===== config.mk =====
export PLATFORM = ihp-sg13g2
export DESIGN_NAME = color_sensor_emulator
export DESIGN_NICKNAME = d
export VERILOG_FILES = /design/src/rtl/color_sensor_pkg.sv /design/src/rtl/color_sensor_emulator_pin_sync.sv /design/src/rtl/color_sensor_emulator.sv
export SDC_FILE = /design/constraint.sdc
export NUM_CORES = 1
export LEC_CHECK = 0
export BUFFER_PORTS_ARGS = -buffer_cell sg13g2_buf_2
export CAP_MARGIN = 15
export CORE_MARGIN = 20
export CORE_UTILIZATION = 35
export CTS_CLUSTER_SIZE = 8
export DETAILED_ROUTE_END_ITERATION = 8
export PLACE_DENSITY = 0.49
export SYNTH_ARGS = -nofsm -noshare
export SYNTH_HDL_FRONTEND = slang
export SYNTH_SLANG_ARGS = --single-unit

===== constraint.sdc =====
create_clock -name CLK100MHZ -period 8.5 [get_ports CLK100MHZ]
set_input_delay 0.425 -clock CLK100MHZ [delete_from_list [all_inputs] [get_ports CLK100MHZ]]
set_output_delay 0.425 -clock CLK100MHZ [all_outputs]
set_load 0.02 [all_outputs]

===== src/rtl/color_sensor_pkg.sv =====
// Shared encodings for the colour-sensor interface: filter channels, output scaling,
// FSM states and power-on half-periods used by the emulator and the sensor state machine.
package color_sensor_pkg;

  localparam logic [1:0] CH_RED   = 2'b00;
  localparam logic [1:0] CH_BLUE  = 2'b01;
  localparam logic [1:0] CH_CLEAR = 2'b10;
  localparam logic [1:0] CH_GREEN = 2'b11;

  localparam logic [1:0] SC_PDOWN = 2'b00;
  localparam logic [1:0] SC_2PCT  = 2'b01;
  localparam logic [1:0] SC_20PCT = 2'b10;
  localparam logic [1:0] SC_100PCT = 2'b11;

  localparam logic [5:0] MULT_100PCT = 6'd1;
  localparam logic [5:0] MULT_20PCT  = 6'd5;
  localparam logic [5:0] MULT_2PCT   = 6'd50;

  localparam int unsigned DEF_HALF_RED   = 32'd5000;
  localparam int unsigned DEF_HALF_GREEN = 32'd6000;
  localparam int unsigned DEF_HALF_BLUE  = 32'd7000;
  localparam int unsigned DEF_HALF_CLEAR = 32'd2000;

  typedef enum logic [1:0] {
    ST_PDOWN  = 2'b00,
    ST_SETTLE = 2'b01,
    ST_RUN    = 2'b10
  } state_t;

  // Lower scaling divides the output frequency, i.e. stretches the half-period.
  function automatic logic [5:0] scale_mult(input logic [1:0] scale);
    logic [5:0] m;
    case (scale)
      SC_100PCT: m = MULT_100PCT;
      SC_20PCT:  m = MULT_20PCT;
      SC_2PCT:   m = MULT_2PCT;
      default:   m = 6'd0;
    endcase
    return m;
  endfunction

endpackage


===== src/rtl/color_sensor_emulator_pin_sync.sv =====
// Parameterised-width two-flop synchronizer for the asynchronous sensor control pins.
module pin_sync #(
  parameter int W = 4
) (
  input  logic         i_clk,
  input  logic         i_rst,
  input  logic [W-1:0] i_d,
  output logic [W-1:0] o_q
);

  logic [W-1:0] r_meta;
  logic [W-1:0] r_q;

  always_ff @(posedge i_clk) begin
    if (i_rst) begin
      r_meta <= '0;
      r_q    <= '0;
    end else begin
      r_meta <= i_d;
      r_q    <= r_meta;
    end
  end

  assign o_q = r_q;

endmodule


===== src/rtl/color_sensor_emulator.sv =====
// TCS3200-style light-to-frequency responder: emulates signal_out for the selected filter
// and scaling, with run-time programmable per-channel half-periods.
module color_sensor_emulator
  import color_sensor_pkg::*;
#(
  parameter int CNT_W         = 24,
  parameter int SETTLE_CYCLES = 10000
) (
  input  logic             CLK100MHZ,
  input  logic             reset,
  input  logic             S0,
  input  logic             S1,
  input  logic             S2,
  input  logic             S3,
  input  logic             cfg_valid,
  output logic             cfg_ready,
  input  logic [1:0]       cfg_chan,
  input  logic [CNT_W-1:0] cfg_half_period,
  output logic             signal_out,
  output logic             settling,
  output logic [1:0]       chan_active
);

  localparam int PW = CNT_W + 6;
  localparam logic [PW-1:0] L_ONE        = PW'(1);
  localparam logic [PW-1:0] L_SETTLE_LD  = PW'(SETTLE_CYCLES - 1);
  localparam logic [CNT_W-1:0] L_MIN_HALF = CNT_W'(2);

  logic [3:0]       w_sync;
  logic [1:0]       w_sync_scale;
  logic [1:0]       w_sync_sel;
  logic             w_change;
  logic             w_cfg_we;
  logic [CNT_W-1:0] w_cfg_clamped;
  logic [PW-1:0]    w_effective;

  logic [CNT_W-1:0] r_half_period [4];
  state_t           r_state;
  logic [1:0]       r_active_scale;
  logic [1:0]       r_active_sel;
  logic [PW-1:0]    r_count;
  logic             r_signal_out;
  logic             r_settling;

  pin_sync #(.W(4)) u_pin_sync (
    .i_clk (CLK100MHZ),
    .i_rst (reset),
    .i_d   ({S0, S1, S2, S3}),
    .o_q   (w_sync)
  );

  assign w_sync_scale  = w_sync[3:2];
  assign w_sync_sel    = w_sync[1:0];
  assign w_change      = (w_sync_scale != r_active_scale) || (w_sync_sel != r_active_sel);
  assign cfg_ready     = ~reset;
  assign w_cfg_we      = cfg_valid && cfg_ready;
  assign w_cfg_clamped = (cfg_half_period < L_MIN_HALF) ? L_MIN_HALF : cfg_half_period;
  // Full-width product: base x 50 fits in CNT_W+6 bits, so no saturation is needed.
  assign w_effective   = PW'(r_half_period[r_active_sel]) * PW'(scale_mult(r_active_scale));

  always_ff @(posedge CLK100MHZ) begin
    if (reset) begin
      r_half_period[CH_RED]   <= CNT_W'(DEF_HALF_RED);
      r_half_period[CH_BLUE]  <= CNT_W'(DEF_HALF_BLUE);
      r_half_period[CH_CLEAR] <= CNT_W'(DEF_HALF_CLEAR);
      r_half_period[CH_GREEN] <= CNT_W'(DEF_HALF_GREEN);
    end else if (w_cfg_we) begin
      r_half_period[cfg_chan] <= w_cfg_clamped;
    end
  end

  // Reloads read the register before this edge's write, so a half in flight never changes.
  always_ff @(posedge CLK100MHZ) begin
    if (reset) begin
      r_state        <= ST_PDOWN;
      r_active_scale <= SC_PDOWN;
      r_active_sel   <= CH_RED;
      r_count        <= '0;
      r_signal_out   <= 1'b0;
      r_settling     <= 1'b0;
    end else if (w_sync_scale == SC_PDOWN) begin
      r_state        <= ST_PDOWN;
      r_active_scale <= SC_PDOWN;
      r_count        <= '0;
      r_signal_out   <= 1'b0;
      r_settling     <= 1'b0;
    end else begin
      case (r_state)
        ST_PDOWN: begin
          r_state        <= ST_SETTLE;
          r_active_scale <= w_sync_scale;
          r_active_sel   <= w_sync_sel;
          r_count        <= L_SETTLE_LD;
          r_signal_out   <= 1'b0;
          r_settling     <= 1'b1;
        end
        ST_SETTLE: begin
          if (w_change) begin
            r_active_scale <= w_sync_scale;
            r_active_sel   <= w_sync_sel;
            r_count        <= L_SETTLE_LD;
          end else if (r_count == '0) begin
            r_state      <= ST_RUN;
            r_count      <= w_effective - L_ONE;
            r_signal_out <= 1'b1;
            r_settling   <= 1'b0;
          end else begin
            r_count <= r_count - L_ONE;
          end
        end
        ST_RUN: begin
          if (w_change) begin
            r_state        <= ST_SETTLE;
            r_active_scale <= w_sync_scale;
            r_active_sel   <= w_sync_sel;
            r_count        <= L_SETTLE_LD;
            r_signal_out   <= 1'b0;
            r_settling     <= 1'b1;
          end else if (r_count == '0) begin
            r_count      <= w_effective - L_ONE;
            r_signal_out <= ~r_signal_out;
          end else begin
            r_count <= r_count - L_ONE;
          end
        end
        default: begin
          r_state      <= ST_PDOWN;
          r_count      <= '0;
          r_signal_out <= 1'b0;
          r_settling   <= 1'b0;
        end
      endcase
    end
  end

  assign signal_out  = r_signal_out;
  assign settling    = r_settling;
  assign chan_active = r_active_sel;

endmodule


# Word level (Yosys, flattened, before mapping)
# Memories as Yosys holds them, arrays and structs flattened. A register that Yosys moved wholly into a read port is not among the register bits.
# Index checks and enable logic that the tools add are counted.
# word_totals
in_bits	33
n_memories	1
register_bits	46
romBits	0
ram_bits	96
latch_bits	0
# mem_list
memory	depth	word_bits	read_ports	rd_ports_with_merged_regs	write_ports	line	text
r_half_period	4	24	1	1	4	color_sensor_emulator.sv:37	logic [CNT_W-1:0] r_half_period [4];
# op_classes
bitwise	3
shifts	0
n_lt_le_gt_ge	1
muxes	32
reduce_logical	13
n_mul	1
n_eq_ne	12
add_sub_neg	2
n_div	0
# op_table
op	count
$mux W30	2
$pmux W30 S2	1
$sub A30 B1 Y30 const B	2
$mux W24	2
$logic_not A30 Y1	1
$mul A24 B6 Y30	1
$lt A24 B2 Y1 const B	1
$reduce_or A24 Y1	1
$pmux W6 S3	1
$mux W2	8
$mux W1	13
$reduce_and A3 Y1	3
$pmux W2 S2	2
$eq A2 B2 Y1 const B	3
$ne A2 B2 Y1 const B	3
$pmux W2 S3	1
$eq A2 B1 Y1 const B	2
$logic_not A2 Y1	2
$ne A2 B2 Y1	2
$reduce_or A2 Y1	2
$ne A3 B3 Y1 const B	1
$not A1 Y1	3
$pmux W1 S3	1
$ne A2 B1 Y1 const B	1
5 further kinds	5

# Logic depth before layout (Yosys ltp)
# Gate-level depths: netlist of the first run.
# logic_depth
word_depth	7
depth_mapped	22

# Hierarchy
# Synthesis of the first run repeated with hierarchy kept, for this count alone.
# unflattened
hier_cells	1465
area_unflattened_um2	20497.6
# by_module_without_submodules
module	seq_area_each_um2	cells_per_inst	instances	area_each_um2
color_sensor_emulator	6613.5	1448	1	20025.8
pin_sync	391.9	17	1	471.7

# Least setup slack after synthesis of the first run
# OpenSTA, ideal clock, no wires.
# synth_path
path_type	flip-flop to flip-flop
start	register (tool-made name)
end	register r_count[28]
period_less_slack_ns	3.024
arrival_time_ns	2.905
n_path_buf	4
setup_slack_ns	5.476
setup_time_ns	0.119
path_stages_with_launch	22
cell_sequence	dfrbpq_1 -> buf_16 -> buf_16 -> buf_8 -> mux4_1 -> xor2_1 -> xnor2_1 -> o21ai_1 -> xor2_1 -> or3_1 -> and2_1 -> buf_2 -> xnor2_1 -> nor4_2 -> nand4_1 -> a21oi_2 -> nor3_1 -> nor4_1 -> nor3_2 -> and3_1 -> or4_1 -> nand3_1
# synth_lines
item	line	text
end signal: assignment	color_sensor_emulator.sv:104	r_count <= w_effective - L_ONE;
end signal: assignment	color_sensor_emulator.sv:108	r_count <= r_count - L_ONE;
end signal: assignment	color_sensor_emulator.sv:120	r_count <= w_effective - L_ONE;
end: declaration	color_sensor_emulator.sv:41	logic [PW-1:0] r_count;

==> metrics.md, run 1 <==
| Metric | Value |
|---|---|
| Least-Margin Pin Slew | a little over 0.7 ns |
| Gr ovfl total | 0 |
| Htree depth | 5 |
| CTS resizes | 0 |
| Sequential Power Share | 47.9% |
| Setup_tns | 0 ns |
| Largest net degree at the start of global routing | 17 |
| Final antenna diode count | 0 |
| Maximum Capacitance Violations | 0 |
| Final hold violation count | 0 |
| DRC Markers | 0 |
| Final setup fails | 0 |
| Synth cell types | 39 |
| RSZ-0062 raised after global routing | false |
| Wl on Metal2 | 20,980 um |
| Hold Crit Endpoint | u_pin_sync.r_meta[3] |
| Post-synth top area share | about a third |
| Design Area, Final | ~0.023 mm^2 |
| Core Box Area | between 0.05 and 0.06 mm^2 |
| Setup Fix Bufs, Post-CTS | 0 |
| Layout Skew | 0.01975 ns |
| Die ar. | 0.08006 mm^2 |
| CP Class | flop to flop |
| Hold_sp | S0 |
| Top-count cell post-synth | nand2_1 |
| YS warnings | 1 |
| Final worst path period share | 50.29% |
| DR pass1 iterations | 5 |
| Top cell by count, worst path | buf_1 |
| Die Span Y | 282.9 um |
| Synth Cell Area | 0.02066 mm^2 |
| R2R setup slack | 4.23 ns |
| Taps Inserted | 0 |
| CTS Sinks | 143 |
| TritonCTS buffer count | 49 |
| Skew-Pair Late Insertion Delay | 0.39 ns |
| Initial antenna violation count | 0 |
| Critical path data arrival time | 4.53 ns |
| Placed Area | approximately 0.022 mm^2 |
| Pwr/cell area | roughly 83 mW/mm^2 |
| Largest fanout on the critical path | 8 |
| Final critical-path required period | around 4.3 ns |
| FP Rows | 63 |
| First-pass GRT wire length | 66,160 um |
| Max-fanout violation count | 1 |
| Via/cell ratio | 6.086 |
| Hold Crit Class | input port to flop |
| Register-to-Register Path Depth | 20 |
| Comb pwr share | 9.4% |
| Port Buffers | 37 |
| Register area share after synthesis | 33.92% |
| Fillers | 3,710 |
| TritonCTS clock tree | done |
| Clock power share | a little over two fifths |
| Setup crit end kind | flop |
| #FFs+latches synth | 143 |
| DR vias | 10,340 |
| Metal4 WL | 618 um |
| Worst path slowest cell | buf_1 |
| Post-DP HPWL | 32,780 um |
| Gpl congestion | 0.4873 |
| Total Routing Usage GR | 6.898% |
| Psw | 378.6 uW |
| Commonest cells in the netlist | 227 x nand2_1, 164 x o21ai_1, 143 x dfrbpq_1 |
| Worst IR Drop VDD | ~0.0014 V |
| Starting density of the core | 35.79% |
| Int Pwr | 1.557 mW |
| Clock Tree Buf Depth | 3 |
| Final #Nets | 1,719 |
| Rel. slew slack | 71.01% |
| Metal3 wire len | 20,200 um |
| Failing checks | max-fanout violations |
| CP Data Required Time | 8.75 ns |
| Sw Ratio | 19.54% |
| Max-slew violations | 0 |
| FF-to-FF End | r_count[28] |
| Crit-path cells | buf_1 > buf_1 > mux4_1 > buf_1 > and2_1 > a22oi_1 > or3_1 > a22oi_1 > a21oi_1 > xor2_1 > xnor2_1 > nor4_2 > nand4_1 > a21oi_2 > nor3_1 > nor4_1 > nor3_2 > and3_1 > or4_1 > nand3_1 |
| Area grow syn2layout | 12.96% |
| Synthesized instance count | 1,459 |
| DR WL/cell | 24.60 um |
| Post-route ant nets | 0 |
| Syn Area/Cell | 14.16 um^2 |
| 1st-iter DRT viols | 421 |
| Clk slew on worst S/H paths | 0.03 ns |
| Startpoint Class | flop |
| Post-CTS Hold Buffers | 0 |
| Vias in the first global route | 10,700 |
| Die Width | 282.9 um |
| Root buffer cell | buf_8 |
| Ports | 38 |
| Main synth FF type | dfrbpq_1 |
| Share of cells above drive strength 1 | 6.062% |
| Leading area contributor after synthesis | dfrbpq_1 |
| Delay of the slowest cell on the worst path | 0.41 ns |
| Synth area leaders | dfrbpq_1 34%, nand2_1 8.0%, o21ai_1 7.2% |
| P_leak | 2241 nW |
| Final WL | 41,800 um |
| Hold-critical path depth | 2 |
| Run status | finished with violations |
| Max Freq | about 230 MHz |
## routing by layer
metal / up-vias / share of wire [%] / global-route usage [%]
Metal5: - / 0.0048 / 0
Metal2: 4743 / 50 / 15.58
Metal4: 2 / 1.5 / 0
Metal1: 5495 / - / -
Metal3: 100 / 48 / 12.30
## worst max-delay path: cells and delay by family (launching register included)
kind / cells / cell delay (ns)
AOI/OAI and AO/OA: 4 / 0.52
xor gates and xnor gates: 2 / 0.33
buffers and inverters: 3 / 0.93
DFF: 1 / 0.38
muxes: 1 / 0.38
and+or+nand+nor: 10 / 1.62
## layout make-up
type	instances	area [um^2]	area share [%]
multi-input cells	1140	12240	52.46
clock buffers	49	1504	6.446
tie cells	143	1038	4.448
inverters	66	359.3	1.540
clock inverters	15	81.65	0.3499
flip-flops and latches	143	7005	30.02
repair buffers	143	1105	4.736
## layout by cell type, fill, tap and decap left out, types with 42 or more instances in the layout
cell type    n
o21ai_1    164
dfrbpq_1   143
xnor2_1     95
nor3_1      42
tiehi      143
a21oi_1     85
nor2b_1     43
a22oi_1     59
buf_1      106
xor2_1      44
nand2_1    227
nor2_1      68
nand2b_1    44
inv_1       81
## power by group through the flow
stage	Clock, mW	Combinational [mW]	Sequential [mW]
after CTS	0.843	0.183	0.929
after global routing	0.876	0.205	0.930
after global placement	0	0.181	0.936
final	0.827	0.181	0.929
after detailed placement	0	0.182	0.936
after floorplan	0	0.143	0.933
## how the worst max path moves through the flow
stage               startpoint     endpoint  slack, ns  depth (start not counted)
finish                    flop  r_count[28]       4.23                         20
global route              flop  r_count[27]       3.81                         19
CTS                       flop  r_count[28]       4.23                         20
detailed placement        flop  r_count[28]       4.25                         20
global placement          flop  r_count[28]       4.34                         20
floorplan                 flop  r_count[28]       5.48                         21
## sequential cells by signal, indices dropped and copies added, names as in the netlist, named ones only
name / cells
u_pin_sync.r_meta: 4
r_active_scale: 2
signal_out: 1
r_half_period: 96
u_pin_sync.o_q: 4
r_count: 30
r_state: 2
chan_active: 2
## cell families (layout without fill, tap and decap cells)
kind of cell	after synthesis	after routing	synth area share [%]
xor+xnor	139	139	9.768
mux	56	56	7.335
simple gates	582	582	24.46
other cells	1	143	0.03514
compound gates	363	363	17.68
flops	143	143	33.92
buf+inv	175	273	6.799
## through the flow
stage / util (%) / power [mW] / hold slack, ns / setup WS [ns] / cells
2_1_floorplan: - / 1.077 / 0.2464 / 5.476 / 1601
3_3_place_gp: 37.67 / 1.117 / 0.2488 / 4.345 / 1635
3_5_place_dp: 37.67 / 1.118 / 0.2510 / 4.247 / 1635
4_1_cts: 40.42 / 1.954 / 0.1522 / 4.233 / 1699
5_1_grt: 40.42 / 2.011 / 0.1283 / 3.806 / 1699
6_report: 40.42 / 1.937 / 0.1969 / 4.225 / 1699
Note: power is estimated with default switching activity, not from simulation.
==> run 2, diff against run 1 <==
--- a/config.mk
+++ b/config.mk
@@ -5,13 +5,14 @@
 export SDC_FILE = /design/constraint.sdc
 export NUM_CORES = 1
 export LEC_CHECK = 0
+export ABC_AREA = 1
 export BUFFER_PORTS_ARGS = -buffer_cell sg13g2_buf_2
 export CAP_MARGIN = 15
 export CORE_MARGIN = 20
 export CORE_UTILIZATION = 35
 export CTS_CLUSTER_SIZE = 8
 export DETAILED_ROUTE_END_ITERATION = 8
-export PLACE_DENSITY = 0.49
+export PLACE_DENSITY = 0.51
 export SYNTH_ARGS = -nofsm -noshare
 export SYNTH_HDL_FRONTEND = slang
 export SYNTH_SLANG_ARGS = --single-unit
==> constraint.sdc (replaced) <==
create_clock -name CLK100MHZ -period 3.6 [get_ports CLK100MHZ]
set_input_delay 0.18 -clock CLK100MHZ [delete_from_list [all_inputs] [get_ports CLK100MHZ]]
set_output_delay 0.18 -clock CLK100MHZ [all_outputs]
set_load 0.02 [all_outputs]
==> run 2 against run 1 <==
The flow still finishes with violations (max-fanout violations); cell area is 0.74% higher; combinational power grew to 3.4 times the previous value; clock power is 140% higher; sequential power is 140% higher; total power is 150% higher; non-clock buffer count is 84 higher; synthesized area is 8.3% lower; critical path depth is 37 higher; clock skew is 0.00083 ns lower; sequential share of layout area is 0.20 points lower; critical path type unchanged; critical endpoint is now signal_out; largest cell class unchanged; largest power group unchanged; highest routed layer is now Metal4.
==> metrics.md, run 2 <==
| Metric | Value |
|---|---|
| Run status | finished with violations |
| Failing checks | max-fanout violations |
| Rel. slew slack | 76.76% |
| TritonCTS clock tree | done |
| Slack of the critical path | 0.04147 ns |
| Starting density of the core | about 36% |
| R2R Path Start | r_count[1] |
| Util after Layout | between 40% and 50% |
| Main synth FF type | dfrbpq_1 |
| Maximum Capacitance Violations | 0 |
| TritonCTS buffer count | 49 |
| Max reg flops | 96 |
| Share of cells above drive strength 1 | between 10 and 15% |
| Setup crit end kind | flop |
| Htree depth | 5 |
| Least-Margin Pin Slew | approximately 0.58 ns |
| First-pass GRT wire length | 61,010 um |
| Top-count cell post-synth | nand2_1 |
| Synth Cell Area | ~0.019 mm^2 |
| Area grow syn2layout | 24.05% |
| DR pass1 iterations | 5 |
| DR WL/cell | 19.38 um |
| Initial antenna violation count | 0 |
| Die Span Y | about 270 um |
| CP Class | flop to flop |
| Setup_tns | 0 ns |
| Critical path data arrival time | roughly 3.8 ns |
| Clk slew on worst S/H paths | 0.03 ns |
| Synth cell types | 33 |
| Post-DP HPWL | 29,620 um |
| DR vias | roughly 10,000 |
| Commonest cells in the netlist | 319 x nand2_1, 222 x inv_1, 174 x o21ai_1 |
| Final critical-path required period | 3.559 ns |
| Commonest non-fill, non-tap cell in the layout | nand2_1 |
| Vias in the first global route | 10,600 |
| Delay of the slowest cell on the worst path | 0.19 ns |
| Layout Skew | 0.01891 ns |
| Register area share after synthesis | 36.97% |
| Register-to-Register Path Depth | 57 |
| Pwr/cell area | 203.4 mW/mm^2 |
| P_leak | 1914 nW |
| Via/cell ratio | around 5.2 |
| Hold_sp | cfg_half_period[9] |
| Core Box Area | ~0.053 mm^2 |
| Synthesized instance count | 1,560 |
| Port Buffers | 37 |
| Dpl cells | approximately 1,800 |
| Largest net degree at the start of global routing | 17 |
| Clock Tree Buf Depth | 3 |
| Post-synth top area share | 36.97% |
| Hold Crit Class | input port to flop |
| Final #Nets | 1,967 |
| Final worst path period share | 98.85% |
| Die ar. | approximately 0.074 mm^2 |
| #FFs+latches synth | between 100 and 150 |
| Max Freq | 281.0 MHz |
| Max-slew violations | 0 |
| Max-fanout violation count | 1 |
| FF-to-FF End | signal_out |
| Gpl congestion | 0.4814 |
| CP Data Required Time | 3.84 ns |
| FP Rows | 60 |
| Largest reg by FF count | r_half_period |
| Post-route ant nets | 0 |
| Worst path slowest cell | dfrbpq_2 |
| Skew-Pair Late Insertion Delay | 0.38 ns |
| RSZ-0062 raised after global routing | true |
| Final setup fails | 0 |
| Largest fanout on the critical path | 6 |
| Total Routing Usage GR | 6.787% |
| Startpoint Class | flop |
| Final WL | 37,740 um |
| Leading area contributor after synthesis | dfrbpq_1 |
| Synth area leaders | dfrbpq_1 37%, nand2_1 12%, o21ai_1 8.3% |
| DRC Markers | 0 |
| Most frequent cells in the layout | 308 x nand2_1, 234 x inv_1, 174 x o21ai_1 |
| Syn Area/Cell | 12.15 um^2 |
| Ports | 38 |
| WHS | 0.05177 ns |
| R2R setup slack | 0.04 ns |
| Taps Inserted | 0 |
| Root buffer cell | buf_8 |
| 1st-iter DRT viols | 301 |
| Cell Count, Final, Fillers Out | 1,947 |
| Final antenna diode count | 0 |
| Gr ovfl total | 0 |
| Dpl ws | -0.1302 ns |
| CTS Sinks | 143 |
| Regs by FF count | r_half_period: 96 flops, r_count: 30 flops |
| Hold Crit Endpoint | r_half_period[1][9] |
| Worst IR Drop VDD | 0.01014 V |
| Hold-critical path depth | 3 |
| YS warnings | 1 |
| Die Width | about 270 um |
| Final hold violation count | 0 |
-- run 2: changes by cell type after synthesis, moves of 28 or more --
cell	before	now
mux2_1	31	3
buf_1	67	29
inv_1	66	222
xnor2_1	95	60
nor3_1	42	9
nor2_2	0	29
nand2_1	227	319
nor2_1	68	160
-- run 2: cells by family after synthesis --
logic type / after synthesis / synth area share [%]
and+or+nand+nor: 695 / 29.28
xor gates and xnor gates: 79 / 6.052
buffers and inverters: 296 / 9.998
muxes: 3 / 0.2873
other: 1 / 0.03831
AOI/OAI and AO/OA: 343 / 17.37
DFF: 143 / 36.97
-- run 2: per-layer routing --
metal	track usage (%)	vias up	wire, um
Metal4	0	0	511
Metal5	0	-	0
Metal2	15.14	4365	19170
Metal1	-	5671	-
Metal3	12.25	58	18060
-- run 2: power breakdown --
group          internal (mW)  switching, mW
clock network           1.33          0.623
registers               2.19         0.0182
logic                  0.264          0.358
-- run 2: per-stage QoR --
step | cell area [um^2] | power (mW)
floorplan | 19980 | 2.592
detailed placement | 20810 | 2.733
CTS | 22830 | 4.741
finish | 23510 | 4.781
global placement | 20810 | 2.731
global route | 23510 | 4.992
-- run 2: worst max-delay path by stage --
stage | endpoint | startpoint | slack, ns | depth (start not counted)
4_1_cts | r_count[10] | r_count[0] | 0.003 | 58
2_1_floorplan | signal_out | r_count[1] | 0.36 | 57
5_1_grt | r_count[29] | r_count[1] | -0.35 | 57
3_3_place_gp | r_count[17] | r_count[0] | -0.05 | 56
3_5_place_dp | r_count[17] | r_count[0] | -0.13 | 56
6_report | signal_out | r_count[1] | 0.04 | 57
-- run 2: what timing repair did --
action	4_1_cts	5_1_grt
endpoints found under the setup margin	23	33
pin swaps	9	43
gates resized for setup	6	68
endpoints found under the hold margin	22	0
setup buffers	8	38
hold buffers	21	0
-- run 2: critical path: cells and delay by family, from the launching register on --
| kind | cells | cell delay, ns |
|---|---|---|
| buf+inv | 26 | 1.10 |
| flops | 1 | 0.19 |
| simple gates | 30 | 2.04 |
| compound gates | 1 | 0.11 |
-- run 2: layout make-up --
class | count | area [um^2]
fillers | 3398 | 29180
multi-input cells | 1120 | 10200
flip-flops and latches | 143 | 7011
repair buffers | 227 | 2219
clock buffers | 49 | 1504
inverters | 250 | 1452
tie cells | 143 | 1038
clock inverters | 15 | 81.65
==> run 3, diff against run 2 <==
--- a/config.mk
+++ b/config.mk
@@ -13,6 +13,7 @@
 export CTS_CLUSTER_SIZE = 8
 export DETAILED_ROUTE_END_ITERATION = 8
 export PLACE_DENSITY = 0.51
+export SETUP_SLACK_MARGIN = 0.05
 export SYNTH_ARGS = -nofsm -noshare
 export SYNTH_HDL_FRONTEND = slang
 export SYNTH_SLANG_ARGS = --single-unit
==> run 3 against run 2 <==
The run still ends with max-fanout violations unresolved; combinational power barely moved; non-clock buffer count increased by 16; clock skew decreased by 0.0016 ns; critical path depth unchanged; total power up 0.11%; core utilization increased by 0.30 points; sequential power hardly changed; cell count increased by 0.82%; critical path type unchanged; critical endpoint unchanged; highest routed layer unchanged.
==> metrics.md, run 3 (same netlist as run 2, synthesis figures left out) <==
| Metric | Value |
|---|---|
| Run status | finished with violations |
| Failing checks | max-fanout violations |
| CP Data Required Time | 3.84 ns |
| Layout Skew | 0.01729 ns |
| DR pass1 iterations | 4 |
| Die Width | 272.7 um |
| Max-fanout violation count | 1 |
| Initial antenna violation count | 0 |
| Post-DP HPWL | 29,620 um |
| Design Area, Final | 0.02366 mm^2 |
| Final critical-path required period | roughly 3.5 ns |
| 1st-iter DRT viols | 265 |
| Most frequent cells in the layout | 307 x nand2_1, 234 x inv_1, 174 x o21ai_1 |
| CP Class | flop to flop |
| Rel. slew slack | 76.55% |
| Setup_tns | 0 ns |
| Slack of the critical path | 0.1414 ns |
| Taps Inserted | 0 |
| Clock Tree Buf Depth | 3 |
| DR vias | ~10,000 |
| Final antenna diode count | 0 |
| Least-Margin Pin Slew | between 0.5 and 0.6 ns |
| Gr ovfl total | 0 |
| First-pass GRT wire length | 61,100 um |
| Htree depth | 5 |
| Final worst path period share | 96.07% |
| Delay of the slowest cell on the worst path | 0.19 ns |
| Final Power | 4.787 mW |
| Vias in the first global route | 10,620 |
| DR WL/cell | just under 20 um |
| Placed Area | around 0.021 mm^2 |
| Final hold violation count | 0 |
| Via/cell ratio | slightly above 5 |
| Max Freq | approximately 290 MHz |
| Final #Nets | 1,983 |
| Startpoint Class | flop |
| Hold Crit Class | input port to flop |
| Dpl ws | -0.1302 ns |
| CTS Sinks | 143 |
| TritonCTS clock tree | done |
| Max reg flops | 96 |
| Pwr/cell area | 202.3 mW/mm^2 |
| Post-route ant nets | 0 |
| Gpl congestion | just under 0.5 |
| Die Span Y | approximately 270 um |
| TritonCTS buffer count | 49 |
| Worst path slowest cell | dfrbpq_2 |
| Ports | 38 |
| Core Box Area | roughly 0.053 mm^2 |
| Worst IR Drop VDD | 0.01003 V |
| Max-slew violations | 0 |
| Critical path data arrival time | between 3 and 4 ns |
| Largest net degree at the start of global routing | 17 |
| Setup crit end kind | flop |
| Maximum Capacitance Violations | 0 |
| Total Routing Usage GR | slightly below 7% |
| DRC Markers | 0 |
| Area grow syn2layout | 24.88% |
| Commonest non-fill, non-tap cell in the layout | nand2_1 |
| Regs by FF count | r_half_period: 96 flops, r_count: 30 flops |
| Starting density of the core | 35.96% |
| Final setup fails | 0 |
| Share of cells above drive strength 1 | 11.61% |
| FP Rows | 60 |
| Root buffer cell | buf_8 |
| Die ar. | approximately 0.074 mm^2 |
| Clk slew on worst S/H paths | 0.03 ns |
| Port Buffers | 37 |
| Skew-Pair Late Insertion Delay | 0.38 ns |
| RSZ-0062 raised after global routing | true |
| Largest fanout on the critical path | 6 |
| Final WL | 38,020 um |
| P_leak | 1904 nW |
| Largest reg by FF count | r_half_period |
| Util after Layout | ~45% |
-- run 3: power breakdown --
part           total (mW)  switching (mW)  internal [mW]
Clock                1.96           0.624           1.33
Sequential           2.20          0.0183           2.19
Combinational       0.625           0.358          0.267
-- run 3: cell type report --
cell class	count	area (um^2)
clock buffer	49	1504
clock inverter	15	81.65
fill	3396	29030
inverter	250	1452
multi-input combinational	1120	10220
sequential	143	7013
tie	143	1038
timing repair buffer	243	2357
-- run 3: layer usage --
metal | part of all wire, % | vias to the layer above | routed length (um) | global-route usage [%]
Metal1 | - | 5704 | - | -
Metal2 | 52 | 4401 | 19600 | 15.18
Metal3 | 48 | 41 | 18110 | 12.25
Metal4 | 0.82 | 0 | 310 | 0
Metal5 | 0 | - | 0 | 0
-- run 3: worst paths after layout --
check | to | cells after the start | startpoint | slack (ns)
setup / recovery | signal_out | 57 | r_count[1] | 0.14
hold / removal | r_half_period[1][9] | 3 | cfg_half_period[9] | 0.05
setup reg to reg | signal_out | 57 | r_count[1] | 0.14
hold reg to reg | u_pin_sync.o_q[3] | 1 | u_pin_sync.r_meta[3] | 0.25
-- run 3: timing repair --
item                                   CTS  global route
setup endpoints to repair               31            33
resized for setup                        6            79
setup buffers                           12            50
endpoints found under the hold margin   22             0
pin swaps                               12            45
hold buffers                            21             0
-- run 3: worst max-delay path: cells and delay by family (launching register included) --
kind / cells / cell delay (ns)
AND/OR/NAND/NOR: 30 / 1.96
buffers and inverters: 26 / 1.06
flip-flops: 1 / 0.19
AO/OA/AOI/OAI: 1 / 0.11
-- run 3: metrics by stage --
| step | hold WS [ns] | cells |
|---|---|---|
| finish | 0.04918 | 1963 |
| global route | 0.01683 | 1963 |
| CTS | 0.02478 | 1913 |
| detailed placement | 0.2498 | 1817 |
| global placement | 0.2471 | 1817 |
| floorplan | 0.2464 | 1702 |
